$ cat config.mk
export PLATFORM = ihp-sg13g2
export DESIGN_NAME = env_voice_alloc
export DESIGN_NICKNAME = d
export VERILOG_FILES = /design/src/rtl/env_pkg.sv /design/src/rtl/voice_age_arb.sv /design/src/rtl/env_voice_alloc.sv
export SDC_FILE = /design/constraint.sdc
export NUM_CORES = 1
export LEC_CHECK = 0
export ABC_AREA = 1
export BUFFER_PORTS_ARGS = -buffer_cell sg13g2_buf_2
export CAP_MARGIN = 20
export CORE_MARGIN = 20
export CORE_UTILIZATION = 35
export CTS_CLUSTER_DIAMETER = 150
export CTS_CLUSTER_SIZE = 5
export DETAILED_ROUTE_END_ITERATION = 16
export GPL_ROUTABILITY_DRIVEN = 0
export HOLD_SLACK_MARGIN = 0.02
export PLACE_DENSITY = 0.6
export RECOVER_POWER = 100
export SLEW_MARGIN = 20
export SYNTH_ARGS = -nofsm -noshare
export SYNTH_HDL_FRONTEND = slang
export SYNTH_HIERARCHICAL = 1
export SYNTH_SLANG_ARGS = --single-unit
$ cat constraint.sdc
create_clock -name clk -period 1.8 [get_ports clk]
set_clock_uncertainty 0.15 [all_clocks]
set_input_delay 0.18 -clock clk [delete_from_list [all_inputs] [get_ports clk]]
set_output_delay 0.18 -clock clk [all_outputs]
set_load 0.005 [all_outputs]
$ cat src/rtl/env_pkg.sv
// Shared definitions for the envelope voice allocator and the envseq bank:
// allocator FSM states, envelope busy-flag meaning, and an index-width helper.
package env_pkg;

    // Allocator FSM: IDLE accepts an event, ALLOC picks/updates a voice,
    // TRIG drives the one-clock trigger pulse.
    typedef enum logic [1:0] {
        ST_IDLE  = 2'd0,
        ST_ALLOC = 2'd1,
        ST_TRIG  = 2'd2
    } alloc_state_t;

    // Meaning of an envseq voice_busy bit.
    localparam logic ENV_WAITING = 1'b0;
    localparam logic ENV_RUNNING = 1'b1;

    // Width of a voice index; never narrower than one bit.
    function automatic int VOICE_IDX_W(input int n);
        return (n <= 2) ? 1 : $clog2(n);
    endfunction

endpackage

$ cat src/rtl/voice_age_arb.sv
// Combinational oldest-voice finder: among gated voices, returns the one with
// the largest age; ties resolve to the lowest index. Used for voice stealing.
module voice_age_arb #(
    parameter int VOICES = 4,
    parameter int AGE_W  = 4,
    parameter int IDX_W  = 2
) (
    input  logic [VOICES*AGE_W-1:0] ages,
    input  logic [VOICES-1:0]       gates,
    output logic [IDX_W-1:0]        idx
);

    logic             found;
    logic [AGE_W-1:0] best_age;

    // Linear scan; strict '>' keeps the earlier (lower) index on equal ages.
    always_comb begin
        found    = 1'b0;
        best_age = '0;
        idx      = '0;
        for (int i = 0; i < VOICES; i++) begin
            if (gates[i] && (!found || ages[i*AGE_W +: AGE_W] > best_age)) begin
                found    = 1'b1;
                best_age = ages[i*AGE_W +: AGE_W];
                idx      = IDX_W'(i);
            end
        end
    end

endmodule

$ cat src/rtl/env_voice_alloc.sv
// Voice allocator for a bank of envseq envelope generators.
// Handshake: an event transfers on a clock edge where evt_valid && evt_ready;
// evt_ready is high only in IDLE while ena is high, and the source must hold
// evt_on/evt_note stable while evt_valid is high and not yet accepted.
// Optional feature macro VOICE_STEAL_EN: when defined, a note-on with no free
// voice steals the oldest gated voice; otherwise such a note-on is dropped.
module env_voice_alloc
    import env_pkg::*;
#(
    parameter int VOICES = 4,
    parameter int NOTE_W = 7,
    parameter int AGE_W  = 4,
    localparam int IDX_W = VOICE_IDX_W(VOICES)
) (
    input  logic                     clk,
    input  logic                     rst,
    input  logic                     ena,
    input  logic                     evt_valid,
    output logic                     evt_ready,
    input  logic                     evt_on,
    input  logic [NOTE_W-1:0]        evt_note,
    input  logic [VOICES-1:0]        voice_busy,
    output logic [VOICES-1:0]        voice_trig,
    output logic [VOICES-1:0]        voice_gate,
    output logic [VOICES*NOTE_W-1:0] voice_note,
    output logic [IDX_W-1:0]         alloc_idx,
    output logic                     alloc_stolen,
    output logic                     evt_drop,
    output logic [1:0]               dbg_state
);

    alloc_state_t             state_q, state_d;
    logic                     on_q, on_d;
    logic [NOTE_W-1:0]        enote_q, enote_d;
    logic [VOICES-1:0]        gate_q, gate_d;
    logic [VOICES*NOTE_W-1:0] vnote_q, vnote_d;
    logic [AGE_W-1:0]         age_q [VOICES];
    logic [AGE_W-1:0]         age_d [VOICES];
    logic [IDX_W-1:0]         alloc_idx_q, alloc_idx_d;
    logic                     stolen_q, stolen_d;
    logic                     drop_q, drop_d;

    logic                     hit_found, free_found;
    logic [IDX_W-1:0]         hit_idx, free_idx, old_idx;

`ifdef VOICE_STEAL_EN
    logic [VOICES*AGE_W-1:0]  ages_flat;

    // Flatten ages for the oldest-voice arbiter.
    always_comb begin
        ages_flat = '0;
        for (int i = 0; i < VOICES; i++) ages_flat[i*AGE_W +: AGE_W] = age_q[i];
    end

    voice_age_arb #(.VOICES(VOICES), .AGE_W(AGE_W), .IDX_W(IDX_W)) u_age_arb (
        .ages  (ages_flat),
        .gates (gate_q),
        .idx   (old_idx)
    );
`else
    assign old_idx = '0;
`endif

    // Lowest-index gated voice holding the latched note, and lowest free voice.
    always_comb begin
        hit_found  = 1'b0;
        hit_idx    = '0;
        free_found = 1'b0;
        free_idx   = '0;
        for (int i = 0; i < VOICES; i++) begin
            if (!hit_found && gate_q[i] && vnote_q[i*NOTE_W +: NOTE_W] == enote_q) begin
                hit_found = 1'b1;
                hit_idx   = IDX_W'(i);
            end
            if (!free_found && !gate_q[i] && voice_busy[i] != ENV_RUNNING) begin
                free_found = 1'b1;
                free_idx   = IDX_W'(i);
            end
        end
    end

    // Next-state and register updates; ena low holds everything including pulses.
    always_comb begin
        logic             do_alloc;
        logic             do_steal;
        logic [IDX_W-1:0] target;
        state_d     = state_q;
        on_d        = on_q;
        enote_d     = enote_q;
        gate_d      = gate_q;
        vnote_d     = vnote_q;
        age_d       = age_q;
        alloc_idx_d = alloc_idx_q;
        stolen_d    = 1'b0;
        drop_d      = 1'b0;
        do_alloc    = 1'b0;
        do_steal    = 1'b0;
        target      = '0;
        if (!ena) begin
            stolen_d = stolen_q;
            drop_d   = drop_q;
        end else begin
            case (state_q)
                ST_IDLE: begin
                    if (evt_valid) begin
                        on_d    = evt_on;
                        enote_d = evt_note;
                        state_d = ST_ALLOC;
                    end
                end
                ST_ALLOC: begin
                    state_d = ST_IDLE;
                    if (on_q) begin
                        if (hit_found) begin
                            do_alloc = 1'b1;
                            target   = hit_idx;
                        end else if (free_found) begin
                            do_alloc = 1'b1;
                            target   = free_idx;
                        end else begin
`ifdef VOICE_STEAL_EN
                            do_alloc = 1'b1;
                            do_steal = 1'b1;
                            target   = old_idx;
`endif
                        end
                        if (do_alloc) begin
                            for (int i = 0; i < VOICES; i++) begin
                                if (IDX_W'(i) == target) begin
                                    gate_d[i]                   = 1'b1;
                                    vnote_d[i*NOTE_W +: NOTE_W] = enote_q;
                                    age_d[i]                    = '0;
                                end else if (gate_q[i] && age_q[i] != {AGE_W{1'b1}}) begin
                                    age_d[i] = age_q[i] + 1'b1;
                                end
                            end
                            alloc_idx_d = target;
                            stolen_d    = do_steal;
                            state_d     = ST_TRIG;
                        end else begin
                            drop_d = 1'b1;
                        end
                    end else if (hit_found) begin
                        gate_d[hit_idx] = 1'b0;
                    end
                end
                ST_TRIG: state_d = ST_IDLE;
                default: state_d = ST_IDLE;
            endcase
        end
    end

    // State registers with synchronous reset.
    always_ff @(posedge clk) begin
        if (rst) begin
            state_q     <= ST_IDLE;
            on_q        <= 1'b0;
            enote_q     <= '0;
            gate_q      <= '0;
            vnote_q     <= '0;
            age_q       <= '{default: '0};
            alloc_idx_q <= '0;
            stolen_q    <= 1'b0;
            drop_q      <= 1'b0;
        end else begin
            state_q     <= state_d;
            on_q        <= on_d;
            enote_q     <= enote_d;
            gate_q      <= gate_d;
            vnote_q     <= vnote_d;
            age_q       <= age_d;
            alloc_idx_q <= alloc_idx_d;
            stolen_q    <= stolen_d;
            drop_q      <= drop_d;
        end
    end

    // Trigger is a one-hot pulse in TRIG, withheld while ena is low.
    always_comb begin
        voice_trig = '0;
        if (state_q == ST_TRIG && ena) voice_trig[alloc_idx_q] = 1'b1;
    end

    assign evt_ready    = (state_q == ST_IDLE) && ena;
    assign voice_gate   = gate_q;
    assign voice_note   = vnote_q;
    assign alloc_idx    = alloc_idx_q;
    assign alloc_stolen = stolen_q;
    assign evt_drop     = drop_q;
    assign dbg_state    = state_q;

endmodule

# == Word level (Yosys, flattened, before mapping) ==
# Cells that the tools add are included.
# classes
order_cmp,4
n_mux,43
reduce_logical,42
eq_ne,15
bitwise,6
# op_table
op,count
AND reduction 5 bit,8
equality test 7 bit,4
two-way mux 1 bit,24
two-way mux 2 bit,12
logical AND 1 bit,18
two-way mux 4 bit,4
logical NOT 1 bit,10
!= test 2 x 1 -> 1 bit (second input constant),5
less-than comparator 2 x 3 -> 1 bit (second input constant),2
AND 4 bit,1
demux 1 bit (select 2 bit),2
equality test 2 bit (first input constant),2
greater-or-equal comparator 2 x 1 -> 1 bit (second input constant),2
logical NOT 2 bit,2
inverter 1 bit,4
inverter 4 bit,1
one-hot mux 2 bit (2 select lines),1
AND reduction 4 bit,1
AND reduction 3 bit,1
equality test 1 x 2 -> 1 bit (first input constant),1
equality test 2 x 1 -> 1 bit (second input constant),1
equality test 2 bit (second input constant),1
!= test 2 bit (second input constant),1
AND reduction 2 bit,1
nonzero test 2 bit,1
# totals
in_bits,16
register_bits,45
wordCells,123

# == Longest topological paths before layout ==
# Gate-level depths: netlist of the first run.
# logic_depth
depth_word,24
depth_mapped,15
ltp_nobuf,15

# == Worst setup path after synthesis of the first run ==
# No wires, ideal clock.
# synth_timing
kind,flip-flop to flip-flop
startpoint,register enote_q[6]
endpoint,register vnote_q[20] (netlist: voice_note[20])
arrival_time_ps,1176
required_time_ps,1531
synth_period_minus_slack_ps,1444
slack_ps,356
stages_incl_launch_ff,13
setup_ps,119
cell_sequence,dfrbpq_1 inv_1 nand2_1 nand3_1 nor2_1 nand2_2 nand2_1 a21oi_1 nor2_2 buf_4 nand4_1 nand2_1 nor2_1
# synth_via
elab_chain_len,21
# synth_rtl
item,line,text
"start, declared",env_voice_alloc.sv:34,"logic [NOTE_W-1:0] enote_q, enote_d;"
"start signal, assigned",env_voice_alloc.sv:168,enote_q <= enote_d;
equality test 7 bit,env_voice_alloc.sv:71,if (!hit_found && gate_q[i] && vnote_q[i*NOTE_W +: NOTE_W] == enote_q) begin
logical AND 1 bit,env_voice_alloc.sv:71,
two-way mux 1 bit,env_voice_alloc.sv:71,
logical NOT 1 bit,env_voice_alloc.sv:71,
logical AND 1 bit (2 in series),env_voice_alloc.sv:71,
two-way mux 1 bit,env_voice_alloc.sv:71,
logical NOT 1 bit,env_voice_alloc.sv:71,
logical AND 1 bit (2 in series),env_voice_alloc.sv:71,
[2 not listed],n/a,
logical AND 1 bit (2 in series),env_voice_alloc.sv:71,
two-way mux 2 bit / two-way mux 1 bit (equally long branches),env_voice_alloc.sv:71,
two-way mux 2 bit,env_voice_alloc.sv:114,if (hit_found) begin
two-way mux 2 bit,env_voice_alloc.sv:113,if (on_q) begin
two-way mux 2 bit,env_voice_alloc.sv:103,case (state_q)
two-way mux 2 bit,env_voice_alloc.sv:99,if (!ena) begin
equality test 2 bit,env_voice_alloc.sv:129,if (IDX_W'(i) == target) begin
AND reduction 5 bit (no source line),n/a,
"end signal, assigned",env_voice_alloc.sv:170,vnote_q <= vnote_d;
"end, declared",env_voice_alloc.sv:36,"logic [VOICES*NOTE_W-1:0] vnote_q, vnote_d;"
# Parallel ways exist; a longest one is shown, timed or not. The select of a mux whose other input is x is not followed.
# A chain may end at the register's enable or synchronous reset.

# == Worst setup path in the final report of the first run ==
# layout_timing
startpoint,register enote_q[2]
endpoint,register vnote_q[2] (netlist: voice_note[2])
# layout_via
elab_chain_len,21
# layout_rtl
item,line
equality test 7 bit,env_voice_alloc.sv:71
logical AND 1 bit,env_voice_alloc.sv:71
two-way mux 1 bit,env_voice_alloc.sv:71
logical NOT 1 bit,env_voice_alloc.sv:71
logical AND 1 bit (2 in series),env_voice_alloc.sv:71
two-way mux 1 bit,env_voice_alloc.sv:71
logical NOT 1 bit,env_voice_alloc.sv:71
logical AND 1 bit (2 in series),env_voice_alloc.sv:71
[2 not listed],n/a
logical AND 1 bit (2 in series),env_voice_alloc.sv:71
two-way mux 2 bit / two-way mux 1 bit (equally long branches),env_voice_alloc.sv:71
two-way mux 2 bit,env_voice_alloc.sv:114
two-way mux 2 bit,env_voice_alloc.sv:113
two-way mux 2 bit,env_voice_alloc.sv:103
two-way mux 2 bit,env_voice_alloc.sv:99
logical NOT 2 bit,env_voice_alloc.sv:129
AND reduction 5 bit (no source line),n/a
# Parallel ways exist; a longest one is shown, timed or not. The select of a mux whose other input is x is not followed.

==> results of run 1 <==
## metrics by stage
step	util	area [um^2]	setup TNS [ns]
6_report	0.466	6640	0
5_1_grt	0.466	6640	-0.0255
4_1_cts	0.462	6570	0
3_5_place_dp	0.441	6280	-0.350
3_3_place_gp	0.441	6280	-0.247
2_1_floorplan	-	5530	0
## state kept, by name, indices dropped and copies added, names as in the netlist
register    cells
alloc_idx       2
dbg_state       2
enote_q         7
evt_drop        1
on_q            1
voice_gate      4
voice_note     28
## cell type report
cell class	instances	area, um^2	share of cell area
clock buffer	9	131	0.0197
inverter	33	221	0.0334
multi-input combinational	295	2580	0.388
clock inverter	3	16.3	0.00246
tie	46	334	0.0503
sequential	45	2210	0.333
timing repair buffer	125	1150	0.173
## layer usage
metal | vias up | routed length [um] | part of all wire | global-route usage
Metal3 | 70 | 5580 | 0.45 | 0.106
Metal4 | 0 | 531 | 0.043 | 0
Metal5 | - | 0 | 0 | 0
Metal1 | 1568 | - | - | -
Metal2 | 1285 | 6350 | 0.51 | 0.161
## layout by cell type (no fill, tap or decap), drive strengths merged
master,synthesis,final
nand3,16,16
nor3,14,14
tielo,1,1
nand2,92,92
dlygate4sd3,0,9
xnor2,18,18
nand2b,3,3
nor2,88,88
a21oi,19,19
xor2,3,3
inv,33,36
buf,16,125
nor2b,7,7
nand4,21,21
tiehi,1,45
dfrbpq,45,45
o21ai,14,14
## cell families (layout without fill, tap and decap cells)
family	after synthesis	count (layout)
AOI/OAI and AO/OA	33	33
buffers and inverters	49	170
DFF	45	45
and+or+nand+nor	241	241
other	2	46
xor gates and xnor gates	21	21
## how the worst min path moves through the flow
stage	slack (ns)	start	to	cells after the start
after global routing	0.05	ena	dbg_state[0]	4
after floorplan	0.08	rst	dbg_state[0]	1
after CTS	0.04	ena	dbg_state[0]	4
after global placement	0.14	evt_drop	evt_drop	2
after detailed placement	0.17	evt_drop	evt_drop	2
final	0.04	ena	dbg_state[1]	4
## worst reg2reg max path, delay by kind of cell, from the launching register on
family / cells / stage delay [ns]
buffers and inverters: 2 / 0.21
xor gates and xnor gates: 1 / 0.13
and+or+nand+nor: 10 / 0.81
DFF: 1 / 0.28
## power groups by stage
stage / Clock [mW] / Sequential [mW] / Combinational [mW]
after CTS: 0.435 / 1.38 / 0.197
after detailed placement: 0 / 1.40 / 0.185
after global routing: 0.466 / 1.38 / 0.228
after floorplan: 0 / 1.39 / 0.135
final: 0.418 / 1.38 / 0.206
after global placement: 0 / 1.40 / 0.184
## repair_timing
| item | in CTS | in global routing |
|---|---|---|
| setup buffers | 0 | 11 |
| hold endpoints to repair | 12 | 0 |
| resized for setup | 1 | 6 |
| setup endpoints to repair | 27 | 34 |
| pin swaps | 0 | 5 |
| hold buffers | 9 | 0 |
==> metrics.json, run 1 <==
{
  "run": {
    "maxcap_violations": 0
  },
  "sta": {
    "finalSetupViolCount": 0,
    "rsz0062_at_grt": "true",
    "period_minus_slack_ns": 1.71,
    "worstMarginPinSlew_ns": 0.227,
    "maxSlewViolCount": 0,
    "hold_slack_ns": 0.0421,
    "timing.final.crit_share": 0.951,
    "finalHoldViolCount": 0,
    "timing.max_slew.rel_slack": 0.909,
    "max_clock_freq_mhz": 584,
    "finalWorstSetupSlack_ns": 0.0883,
    "fanout_violations": 0
  },
  "yosys": {
    "synthesis_stage_register_bit_count": 45,
    "synth_most_common_cell": "nand2_1",
    "synth_top_area_frac": 0.423,
    "synth_xor_xnor_area_share": 0.0585,
    "netlist_top_cells_area": "dfrbpq_1 (42%), nand2_1 (12%), nor2_1 (12%)",
    "synthTopCellsByCount": "nand2_1 (86), nor2_1 (85), dfrbpq_1 (45)",
    "share_of_the_synthesized_area_in_compound_gates_ao_oa_aoi_oai": 0.0574,
    "ys.warnings.count": 3,
    "yosys-mux-area-fraction": 0,
    "syn_avg_cell_area_um2": 13.3,
    "post_synth_num_cell_types": 26,
    "main_combinational_cell_family_by_area_after_synthesis": "simple AND/OR/NAND/NOR gates",
    "synth_flop_cell": "dfrbpq_1",
    "synth_sequential_area_ratio": 0.423,
    "yosys.area_share.simple": 0.377,
    "synth.largest_area_cell": "dfrbpq_1",
    "postSynthCellCount": 391,
    "synth_cell_area_mm2": 0.00521
  },
  "route": {
    "drt_iter0_markers": 149,
    "ant_nets": 0,
    "vias": 2923,
    "first_pass_iters": 4,
    "post_drt_via_cell_ratio": 5.26,
    "routed_len_inst_um": 22.4,
    "remaining_drc_errors": 0,
    "drt_wl_total_um": 12500
  },
  "placement": {
    "port-buffer-count": 57,
    "placed_cells": 524,
    "detailedPlacementHpwl_um": 10000,
    "dp_slack_ns": -0.0458
  },
  "cts": {
    "tritoncts_clock_tree": "done",
    "cts-root-to-sink-buffers": 2,
    "htreeDepth": 3,
    "cts_num_sinks": 45,
    "ctsRootBufferMaster": "buf_4",
    "cts_buffers": 9,
    "worst_skew_pair.late_latency_ns": 0.24,
    "clock_pin_slew_on_the_worst_setup_and_hold_paths_ns": 0.05
  },
  "floorplan": {
    "floorplan.die.width_um": 162,
    "ports": 59,
    "num_tap_cells": 0,
    "die_y_um": 162,
    "initial_core_util": 0.366,
    "cell_row_count": 31,
    "core_area_mm2": 0.0142,
    "die-area_mm2": 0.0263
  },
  "final_layout": {
    "drive_gt1_frac": 0.119,
    "finalNetCount": 571,
    "antenna-diode-count": 0,
    "stdcell_count": 556,
    "fillCellCount": 942,
    "syn2layout_area_growth_pct": 27.3
  },
  "power": {
    "vdd_drop_max_v": 0.00501,
    "power_frac_seq": 0.689,
    "net_switching_component_of_the_power_uw": 363,
    "p_int_mw": 1.64,
    "clock_power_share": 0.208,
    "power_switching_share": 0.181,
    "power-per-cell-area_mw_per_mm2": 302,
    "pwr-share-comb": 0.103,
    "p_leak_nw": 489,
    "finalPower_mw": 2.01
  },
  "setup_path": {
    "critical_path.max_stage_delay_ns": 0.28,
    "cp_data_arrival_time_ns": 1.67,
    "critPathCaptureType": "flop",
    "critical_path.most_common_cell": "nor2_1",
    "cp.required_ns": 1.76,
    "worst-r2r-cell-count": 13,
    "cp_top_family": "simple AND/OR/NAND/NOR gates",
    "timing.critical_path.depth": 13,
    "rr_endpoint": "voice_note[2]",
    "end_point_of_the_critical_path": "voice_note[2]",
    "crit_path_top_delay_cell": "dfrbpq_1",
    "setup.worst_path.class": "reg2reg",
    "buffering_stage_count_on_the_worst_path_with_inverters_included": 2,
    "critical_path.startpoint_type": "flop",
    "setup.worst_path.start": "enote_q[2]",
    "crit_fanout": 7,
    "path_cells": "xnor2_1 > nand2_1 > nor2_1 > nand2_1 > nand2_2 > buf_2 > nor2_1 > nor2_2 > nand2_2 > nor3_2 > buf_8 > nor2_1 > nor2_1",
    "r2r_start": "enote_q[2]",
    "reg2reg_setup_slack_ns": 0.09
  },
  "global_route": {
    "groute.usage.overall": 0.0652,
    "global_route_wire_length_before_repair_um": 19000,
    "global_route.overflow_total": 0,
    "first_global_vias": 2888,
    "grt_antenna_before_repair": 0,
    "pin_count_of_the_biggest_net_entering_global_routing": 9
  },
  "status": {
    "run_status": "complete, no violations"
  },
  "min_path": {
    "worst_hold_path_type": "in2reg"
  }
}
Note: power is estimated with default switching activity, not from simulation.
==> inputs of run 2 (changes only) <==
--- a/config.mk
+++ b/config.mk
@@ -15,10 +15,9 @@
 export DETAILED_ROUTE_END_ITERATION = 16
 export GPL_ROUTABILITY_DRIVEN = 0
 export HOLD_SLACK_MARGIN = 0.02
-export PLACE_DENSITY = 0.6
+export PLACE_DENSITY = 0.63
 export RECOVER_POWER = 100
 export SLEW_MARGIN = 20
 export SYNTH_ARGS = -nofsm -noshare
 export SYNTH_HDL_FRONTEND = slang
-export SYNTH_HIERARCHICAL = 1
 export SYNTH_SLANG_ARGS = --single-unit
==> constraint.sdc (replaced) <==
create_clock -name clk -period 1.5 [get_ports clk]
set_clock_uncertainty 0.15 [all_clocks]
set_input_delay 0.15 -clock clk [delete_from_list [all_inputs] [get_ports clk]]
set_output_delay 0.15 -clock clk [all_outputs]
set_load 0.005 [all_outputs]
==> run 2 against run 1 <==
Net effect:
- via count grew 7.6%
- the run now ends with setup timing unresolved
- count of clock-buffer cells in the layout stayed put
- final area is 14% higher
- fmax rose by 1.2%
- global-route usage is 0.37 points higher
- non-clock buffer count up 72
- largest cell class unchanged
- flip-flop and latch count unchanged
- setup slack worse by 0.28 ns
==> metrics.json, run 2 <==
{
  "status": {
    "run_status": "finished with violations",
    "violations": "setup timing"
  },
  "setup_path": {
    "cp.required": {"value": 1.47, "unit": "ns", "change": "-0.29 ns"},
    "rr_endpoint": "voice_note[26]",
    "critical_path.startpoint_type": "flop",
    "setup.worst_path.class": "reg2reg",
    "worst-r2r-cell-count": {"value": 15, "change": "+2"},
    "crit_path_top_delay_cell": "dfrbpq_2",
    "path_cells": "buf_8 > inv_4 > nand2_2 > nand3_1 > nor2_2 > nand2_2 > nand2_2 > buf_2 > nor3_2 > nor2_2 > buf_1 > nor3_2 > buf_8 > nor2_1 > nor2_2",
    "critical_path.max_stage_delay": {"value": 0.26, "unit": "ns", "change": "-0.02 ns"},
    "crit_fanout": {"value": 7, "change": "unchanged"},
    "cp_data_arrival_time": {"value": 1.66, "unit": "ns", "change": "about the same"},
    "r2r_start": "enote_q[5]",
    "reg2reg_setup_slack": {"value": -0.19, "unit": "ns", "change": "-0.28 ns"},
    "critPathCaptureType": "flop"
  },
  "power": {
    "power_frac_seq": {"value": 0.669, "change": "-0.020"},
    "p_int": {"value": 2.02, "unit": "mW", "change": "+23%"},
    "net_switching_component_of_the_power": {"value": 464, "unit": "uW", "change": "+28%"},
    "power-per-cell-area": {"value": 329, "unit": "mW/mm^2", "change": "+8.9%"},
    "vdd_drop_max": {"value": 0.00652, "unit": "V", "change": "+30%"},
    "clock_power_share": {"value": 0.204, "change": "-0.004"},
    "pwr-share-comb": {"value": 0.127, "change": "+0.024"},
    "power_switching_share": {"value": 0.187, "change": "+0.00576"},
    "p_leak": {"value": 447, "unit": "nW", "change": "-8.6%"}
  },
  "floorplan": {
    "die_y": {"value": 162, "unit": "um", "change": "unchanged"},
    "initial_core_util": {"value": 0.366, "change": "unchanged"},
    "die-area": {"value": 0.0263, "unit": "mm^2", "change": "unchanged"},
    "num_tap_cells": {"value": 0, "change": "unchanged"},
    "cell_row_count": {"value": 31, "change": "unchanged"},
    "floorplan.die.width": {"value": 162, "unit": "um", "change": "unchanged"},
    "ports": {"value": 59, "change": "unchanged"},
    "core_area": {"value": 0.0142, "unit": "mm^2", "change": "unchanged"}
  },
  "route": {
    "routed_len_inst": {"value": 21.4, "unit": "um", "change": "-4.6%"},
    "drt_iter0_markers": {"value": 130, "change": "-13%"},
    "first_pass_iters": {"value": 4, "change": "unchanged"},
    "remaining_drc_errors": {"value": 0, "change": "unchanged"},
    "drt_wl_total": {"value": 13400, "unit": "um", "change": "+7.8%"},
    "ant_nets": {"value": 0, "change": "unchanged"},
    "vias": {"value": 3145, "change": "+7.6%"},
    "post_drt_via_cell_ratio": {"value": 5.01, "change": "-4.7%"}
  },
  "yosys": {
    "netlist_top_cells_area": "dfrbpq_1 (42%), nand2_1 (12%), nor2_1 (12%)",
    "synthTopCellsByCount": "nand2_1 (86), nor2_1 (85), dfrbpq_1 (45)",
    "post_synth_num_cell_types": {"value": 26, "change": "unchanged"},
    "synth_cell_area": {"value": 0.00521, "unit": "mm^2", "change": "unchanged"},
    "synth_top_area_frac": {"value": 0.423, "change": "unchanged"},
    "postSynthCellCount": {"value": 391, "change": "unchanged"},
    "synth.largest_area_cell": "dfrbpq_1",
    "synth_most_common_cell": "nand2_1",
    "syn_avg_cell_area": {"value": 13.3, "unit": "um^2", "change": "unchanged"},
    "synthesis_stage_register_bit_count": {"value": 45, "change": "unchanged"},
    "synth_flop_cell": "dfrbpq_1",
    "ys.warnings.count": {"value": 1, "change": "-2"},
    "synth_sequential_area_ratio": {"value": 0.423, "change": "unchanged"}
  },
  "final_layout": {
    "antenna-diode-count": {"value": 0, "change": "unchanged"},
    "finalNetCount": {"value": 643, "change": "+13%"},
    "layout.cells.most_common_list": "buf_1 (134), nand2_1 (78), nor2_1 (55)",
    "syn2layout_area_growth_pct": 44.7,
    "layout_commonest_cell": "buf_1",
    "stdcell_count": {"value": 628, "change": "+13%"},
    "largest_register_ff_count": {"value": 28, "change": "unchanged"},
    "drive_gt1_frac": {"value": 0.209, "change": "+0.0899"}
  },
  "global_route": {
    "groute.usage.overall": {"value": 0.0689, "change": "+0.00367"},
    "first_global_vias": {"value": 3153, "change": "+9.2%"},
    "global_route_wire_length_before_repair": {"value": 20400, "unit": "um", "change": "+7.5%"},
    "grt_antenna_before_repair": {"value": 0, "change": "unchanged"},
    "global_route.overflow_total": {"value": 0, "change": "unchanged"},
    "pin_count_of_the_biggest_net_entering_global_routing": {"value": 9, "change": "unchanged"}
  },
  "sta": {
    "maxSlewViolCount": {"value": 0, "change": "unchanged"},
    "max_clock_freq": {"value": 591, "unit": "MHz", "change": "+1.2%"},
    "fin_setup_tns": {"value": -4.70, "unit": "ns", "change": "-4.70 ns"},
    "rsz0062_at_grt": "true",
    "timing.final.crit_share": {"value": 1.13, "change": "+0.177"},
    "hold_slack": {"value": 0.0882, "unit": "ns", "change": "+0.0461 ns"},
    "timing.max_slew.rel_slack": {"value": 0.917, "change": "+0.00800"},
    "period_minus_slack": {"value": 1.69, "unit": "ns", "change": "-0.0198 ns"},
    "fanout_violations": {"value": 0, "change": "unchanged"},
    "finalHoldViolCount": {"value": 0, "change": "unchanged"},
    "worstMarginPinSlew": {"value": 0.207, "unit": "ns", "change": "-0.0201 ns"},
    "finalSetupViolCount": {"value": 33, "change": "+33"},
    "finalWorstSetupSlack": {"value": -0.192, "unit": "ns", "change": "-0.280 ns"}
  },
  "cts": {
    "cts_num_sinks": {"value": 45, "change": "unchanged"},
    "tritoncts_clock_tree": "done",
    "cts-root-to-sink-buffers": {"value": 2, "change": "unchanged"},
    "worst_skew_pair.late_latency": {"value": 0.23, "unit": "ns", "change": "about the same"},
    "clock_pin_slew_on_the_worst_setup_and_hold_paths": {"value": 0.05, "unit": "ns", "change": "about the same"},
    "ctsRootBufferMaster": "buf_4",
    "cts_buffers": {"value": 9, "change": "unchanged"},
    "htreeDepth": {"value": 3, "change": "unchanged"}
  },
  "min_path": {
    "hold_path_depth": {"value": 5, "change": "+1"},
    "hold_path_end": "dbg_state[0]",
    "worst_hold_path_type": "in2reg",
    "critical_hold_path_startpoint": "ena"
  },
  "run": {
    "maxcap_violations": {"value": 0, "change": "unchanged"}
  },
  "placement": {
    "dp_slack": {"value": -0.267, "unit": "ns", "change": "-0.221 ns"},
    "detailedPlacementHpwl": {"value": 10500, "unit": "um", "change": "+4.4%"},
    "placed_cells": {"value": 584, "change": "+11%"},
    "port-buffer-count": {"value": 57, "change": "unchanged"}
  }
}
## run 2: cell counts after synthesis
Identical to the previous run, type by type.
## run 2: worst max-delay path by stage
stage	start	end	slack, ns
after floorplan	enote_q[6]	voice_note[20]	0.06
after global placement	enote_q[5]	voice_note[2]	-0.24
after detailed placement	enote_q[5]	voice_note[0]	-0.27
after CTS	enote_q[1]	voice_note[26]	-0.12
after global routing	enote_q[5]	voice_note[5]	-0.28
final	enote_q[5]	voice_note[26]	-0.19
## run 2: routing by layer
layer	global-route usage	vias to the layer above	wire length, um
Metal1	-	1713	-
Metal2	0.170	1337	6920
Metal3	0.110	92	5700
Metal4	0.00278	3	774
Metal5	0	-	30
## run 2: metrics by stage
step | power [mW] | util | instance area, um^2
3_3_place_gp | 1.93 | 0.478 | 6800
5_1_grt | 2.58 | 0.530 | 7550
4_1_cts | 2.47 | 0.515 | 7330
6_report | 2.48 | 0.530 | 7550
3_5_place_dp | 1.93 | 0.478 | 6800
2_1_floorplan | 1.84 | - | 5530
## run 2: layout make-up
class	instances	area (um^2)
Inverter	33	230
Tie cell	46	334
Multi-Input combinational cell	295	2720
Timing Repair Buffer	197	1900
Sequential cell	45	2220
Fill cell	902	6680
Clock buffer	9	131
Clock inverter	3	16.3
## run 2: worst max-delay path, delay by kind of cell (launching register included)
kind	cells	cell delay (ns)
flip-flops	1	0.26
buffers and inverters	5	0.44
AND/OR/NAND/NOR	10	0.74
## run 2: power by group through the flow
| stage | Sequential, mW | Clock, mW | Combinational [mW] |
|---|---|---|---|
| finish | 1.66 | 0.507 | 0.316 |
| global placement | 1.68 | 0 | 0.246 |
| CTS | 1.66 | 0.526 | 0.281 |
| floorplan | 1.67 | 0 | 0.163 |
| detailed placement | 1.68 | 0 | 0.249 |
| global route | 1.66 | 0.576 | 0.345 |
## run 2: kinds of logic after synthesis
logic type / count (synthesis) / synth area share
other: 2 / 0.00278
flip-flops: 45 / 0.423
AO/OA/AOI/OAI: 33 / 0.0574
buffers and inverters: 49 / 0.0818
AND/OR/NAND/NOR: 241 / 0.377
XOR/XNOR: 21 / 0.0585
## run 2: what timing repair did
item,in CTS,in global routing
pin swaps,20,28
endpoints found under the setup margin,35,34
hold buffers,10,0
setup buffers,13,11
endpoints found under the hold margin,12,0
cloned,0,0
gates resized for setup,22,47
==> inputs of run 3 (changes only) <==
==> constraint.sdc (replaced) <==
create_clock -name clk -period 1.5 [get_ports clk]
set_clock_uncertainty 0.15 [all_clocks]
set_input_delay 0.075 -clock clk [delete_from_list [all_inputs] [get_ports clk]]
set_output_delay 0.075 -clock clk [all_outputs]
set_load 0.1 [all_outputs]
==> run 3 against run 2 <==
Net effect:
- the flow still finishes with violations (setup timing)
- critical path depth up 2
- sequential power about the same
- wire length down 0.57%
- highest routed layer unchanged
- largest cell class unchanged
- largest power group unchanged
==> metrics.json, run 3 (same netlist as run 2, synthesis figures left out) <==
{
  "sta": {
    "finalSetupViolCount": {"value": 37, "change": "+12%"},
    "timing.max_slew.rel_slack": {"value": 0.827, "change": "-0.0904"},
    "maxSlewViolCount": {"value": 0, "change": "unchanged"},
    "hold_slack": {"value": 0.0545, "unit": "ns", "change": "-0.0337 ns"},
    "worstMarginPinSlew": {"value": 0.434, "unit": "ns", "change": "+0.227 ns"},
    "finalHoldViolCount": {"value": 0, "change": "unchanged"},
    "finalWorstSetupSlack": {"value": -0.163, "unit": "ns", "change": "+0.0291 ns"},
    "fanout_violations": {"value": 0, "change": "unchanged"},
    "rsz0062_at_grt": "true",
    "timing.final.crit_share": {"value": 1.11, "change": "-0.0194"},
    "period_minus_slack": {"value": 1.66, "unit": "ns", "change": "-0.0291 ns"},
    "max_clock_freq": {"value": 601, "unit": "MHz", "change": "+1.8%"},
    "fin_setup_tns": {"value": -3.89, "unit": "ns", "change": "+0.812 ns"}
  },
  "global_route": {
    "pin_count_of_the_biggest_net_entering_global_routing": {"value": 9, "change": "unchanged"},
    "groute.usage.overall": {"value": 0.0685, "change": "-0.000379"},
    "global_route_wire_length_before_repair": {"value": 20200, "unit": "um", "change": "-1.1%"},
    "global_route.overflow_total": {"value": 0, "change": "unchanged"},
    "grt_antenna_before_repair": {"value": 0, "change": "unchanged"},
    "first_global_vias": {"value": 3141, "change": "-0.38%"}
  },
  "final_layout": {
    "finalNetCount": {"value": 630, "change": "-2.0%"},
    "fillCellCount": {"value": 888, "change": "-1.6%"},
    "layout_commonest_cell": "buf_1",
    "largest_register_ff_count": {"value": 28, "change": "unchanged"},
    "layout.cells.most_common_list": "buf_1 (118), nand2_1 (78), nor2_1 (55)",
    "syn2layout_area_growth_pct": 44.0,
    "drive_gt1_frac": {"value": 0.271, "change": "+0.0621"},
    "antenna-diode-count": {"value": 0, "change": "unchanged"}
  },
  "floorplan": {
    "ports": {"value": 59, "change": "unchanged"},
    "floorplan.die.width": {"value": 162, "unit": "um", "change": "unchanged"},
    "cell_row_count": {"value": 31, "change": "unchanged"},
    "die_y": {"value": 162, "unit": "um", "change": "unchanged"},
    "initial_core_util": {"value": 0.366, "change": "unchanged"},
    "die-area": {"value": 0.0263, "unit": "mm^2", "change": "unchanged"},
    "core_area": {"value": 0.0142, "unit": "mm^2", "change": "unchanged"},
    "num_tap_cells": {"value": 0, "change": "unchanged"}
  },
  "cts": {
    "htreeDepth": {"value": 3, "change": "unchanged"},
    "cts_num_sinks": {"value": 45, "change": "unchanged"},
    "clock_pin_slew_on_the_worst_setup_and_hold_paths": {"value": 0.05, "unit": "ns", "change": "about the same"},
    "worst_skew_pair.late_latency": {"value": 0.24, "unit": "ns", "change": "about the same"},
    "tritoncts_clock_tree": "done",
    "ctsRootBufferMaster": "buf_4",
    "cts_buffers": {"value": 9, "change": "unchanged"},
    "cts-root-to-sink-buffers": {"value": 2, "change": "unchanged"}
  },
  "power": {
    "p_leak": {"value": 452, "unit": "nW", "change": "+1.1%"},
    "power-per-cell-area": {"value": 337, "unit": "mW/mm^2", "change": "+2.4%"},
    "vdd_drop_max": {"value": 0.00581, "unit": "V", "change": "-11%"},
    "finalPower": {"value": 2.53, "unit": "mW", "change": "+1.9%"}
  },
  "route": {
    "routed_len_inst": {"value": 21.6, "unit": "um", "change": "+1.2%"},
    "ant_nets": {"value": 0, "change": "unchanged"},
    "vias": {"value": 3102, "change": "-1.4%"},
    "post_drt_via_cell_ratio": {"value": 5.03, "change": "+0.39%"},
    "first_pass_iters": {"value": 4, "change": "unchanged"},
    "drt_wl_total": {"value": 13400, "unit": "um", "change": "-0.57%"},
    "remaining_drc_errors": {"value": 0, "change": "unchanged"},
    "drt_iter0_markers": {"value": 196, "change": "+51%"}
  },
  "setup_path": {
    "crit_path_top_delay_cell": "dfrbpq_1",
    "cp_top_family": "simple AND/OR/NAND/NOR gates",
    "cp.required": {"value": 1.46, "unit": "ns", "change": "about the same"},
    "critical_path.max_stage_delay": {"value": 0.19, "unit": "ns", "change": "-0.07 ns"},
    "buffering_stage_count_on_the_worst_path_with_inverters_included": {"value": 5, "change": "unchanged"},
    "setup.worst_path.class": "reg2reg",
    "critical_path.most_common_cell": "nor2_2",
    "cp_data_arrival_time": {"value": 1.63, "unit": "ns", "change": "-0.03 ns"},
    "crit_fanout": {"value": 6, "change": "-1"},
    "reg2reg_setup_slack": {"value": -0.16, "unit": "ns", "change": "+0.03 ns"},
    "path_cells": "buf_8 > xnor2_1 > buf_2 > inv_2 > nor2_2 > nand2_2 > nor2_2 > nand2_2 > nor2_2 > nor2_2 > nand2_2 > buf_2 > buf_2 > nand3_1 > nand2_1 > nand2_1 > nor2b_1",
    "critPathCaptureType": "flop",
    "critical_path.startpoint_type": "flop"
  },
  "placement": {
    "detailedPlacementHpwl": {"value": 10300, "unit": "um", "change": "-1.2%"},
    "dp_slack": {"value": -0.225, "unit": "ns", "change": "+0.0424 ns"},
    "port-buffer-count": {"value": 57, "change": "unchanged"}
  },
  "status": {
    "violations": "setup timing",
    "run_status": "finished with violations"
  },
  "min_path": {
    "worst_hold_path_type": "in2reg"
  },
  "run": {
    "maxcap_violations": {"value": 0, "change": "unchanged"}
  }
}
## run 3: cell count changes in the layout (fill, tap and decap cells not counted), moves of 4 or more
cell,delta
buf_1,-16
buf_2,+4
buf_8,-5
dfrbpq_1,-30
dfrbpq_2,+30
dlygate4sd3_1,+5
inv_1,-5
inv_2,+5
## run 3: layer usage
layer	GRT usage	up-vias	routed length, um
Metal5	0	-	35
Metal4	0.00122	4	641
Metal3	0.112	103	5940
Metal2	0.168	1313	6740
Metal1	-	1682	-
## run 3: path summary, 6_finish.rpt
kind,cells after the start,to,start
hold / removal,5,voice_note[7],rst
setup / recovery,17,voice_gate[3],enote_q[6]
setup reg to reg,17,voice_gate[3],enote_q[6]
hold reg to reg,2,evt_drop,evt_drop
## run 3: per-stage QoR
stage	cells	area, um^2	utilization
2_1_floorplan	435	5670	-
5_1_grt	617	7510	0.528
6_report	617	7510	0.528
3_5_place_dp	566	6790	0.477
3_3_place_gp	566	6790	0.477
4_1_cts	610	7390	0.520
## run 3: report_power, final
part | internal [mW] | switching (mW)
logic | 0.143 | 0.192
clock network | 0.242 | 0.290
registers | 1.65 | 0.0164
total | 2.03 | 0.498
## run 3: cell type report
class,count,area (um^2),share of cell area
Clock buffer,11,145,0.0193
Tie cell,46,334,0.0445
Multi-Input combinational cell,295,2730,0.363
Timing Repair Buffer,184,1780,0.237
Inverter,33,232,0.0309
Sequential cell,45,2270,0.303
Clock inverter,3,16.3,0.00217
## run 3: timing repair
item                                    CTS  global route
setup buffers                            17            10
endpoints found under the setup margin   34            34
resized for setup                        22            31
hold buffers                             15             0
hold endpoints to repair                 12             0
pin swaps                                13            20
## run 3: worst reg2reg max path: cells and delay by family (launching register included)
family,cells,stage delay (ns)
XOR/XNOR,1,0.12
flip-flops,1,0.19
AND/OR/NAND/NOR,11,0.66
buffers and inverters,5,0.43
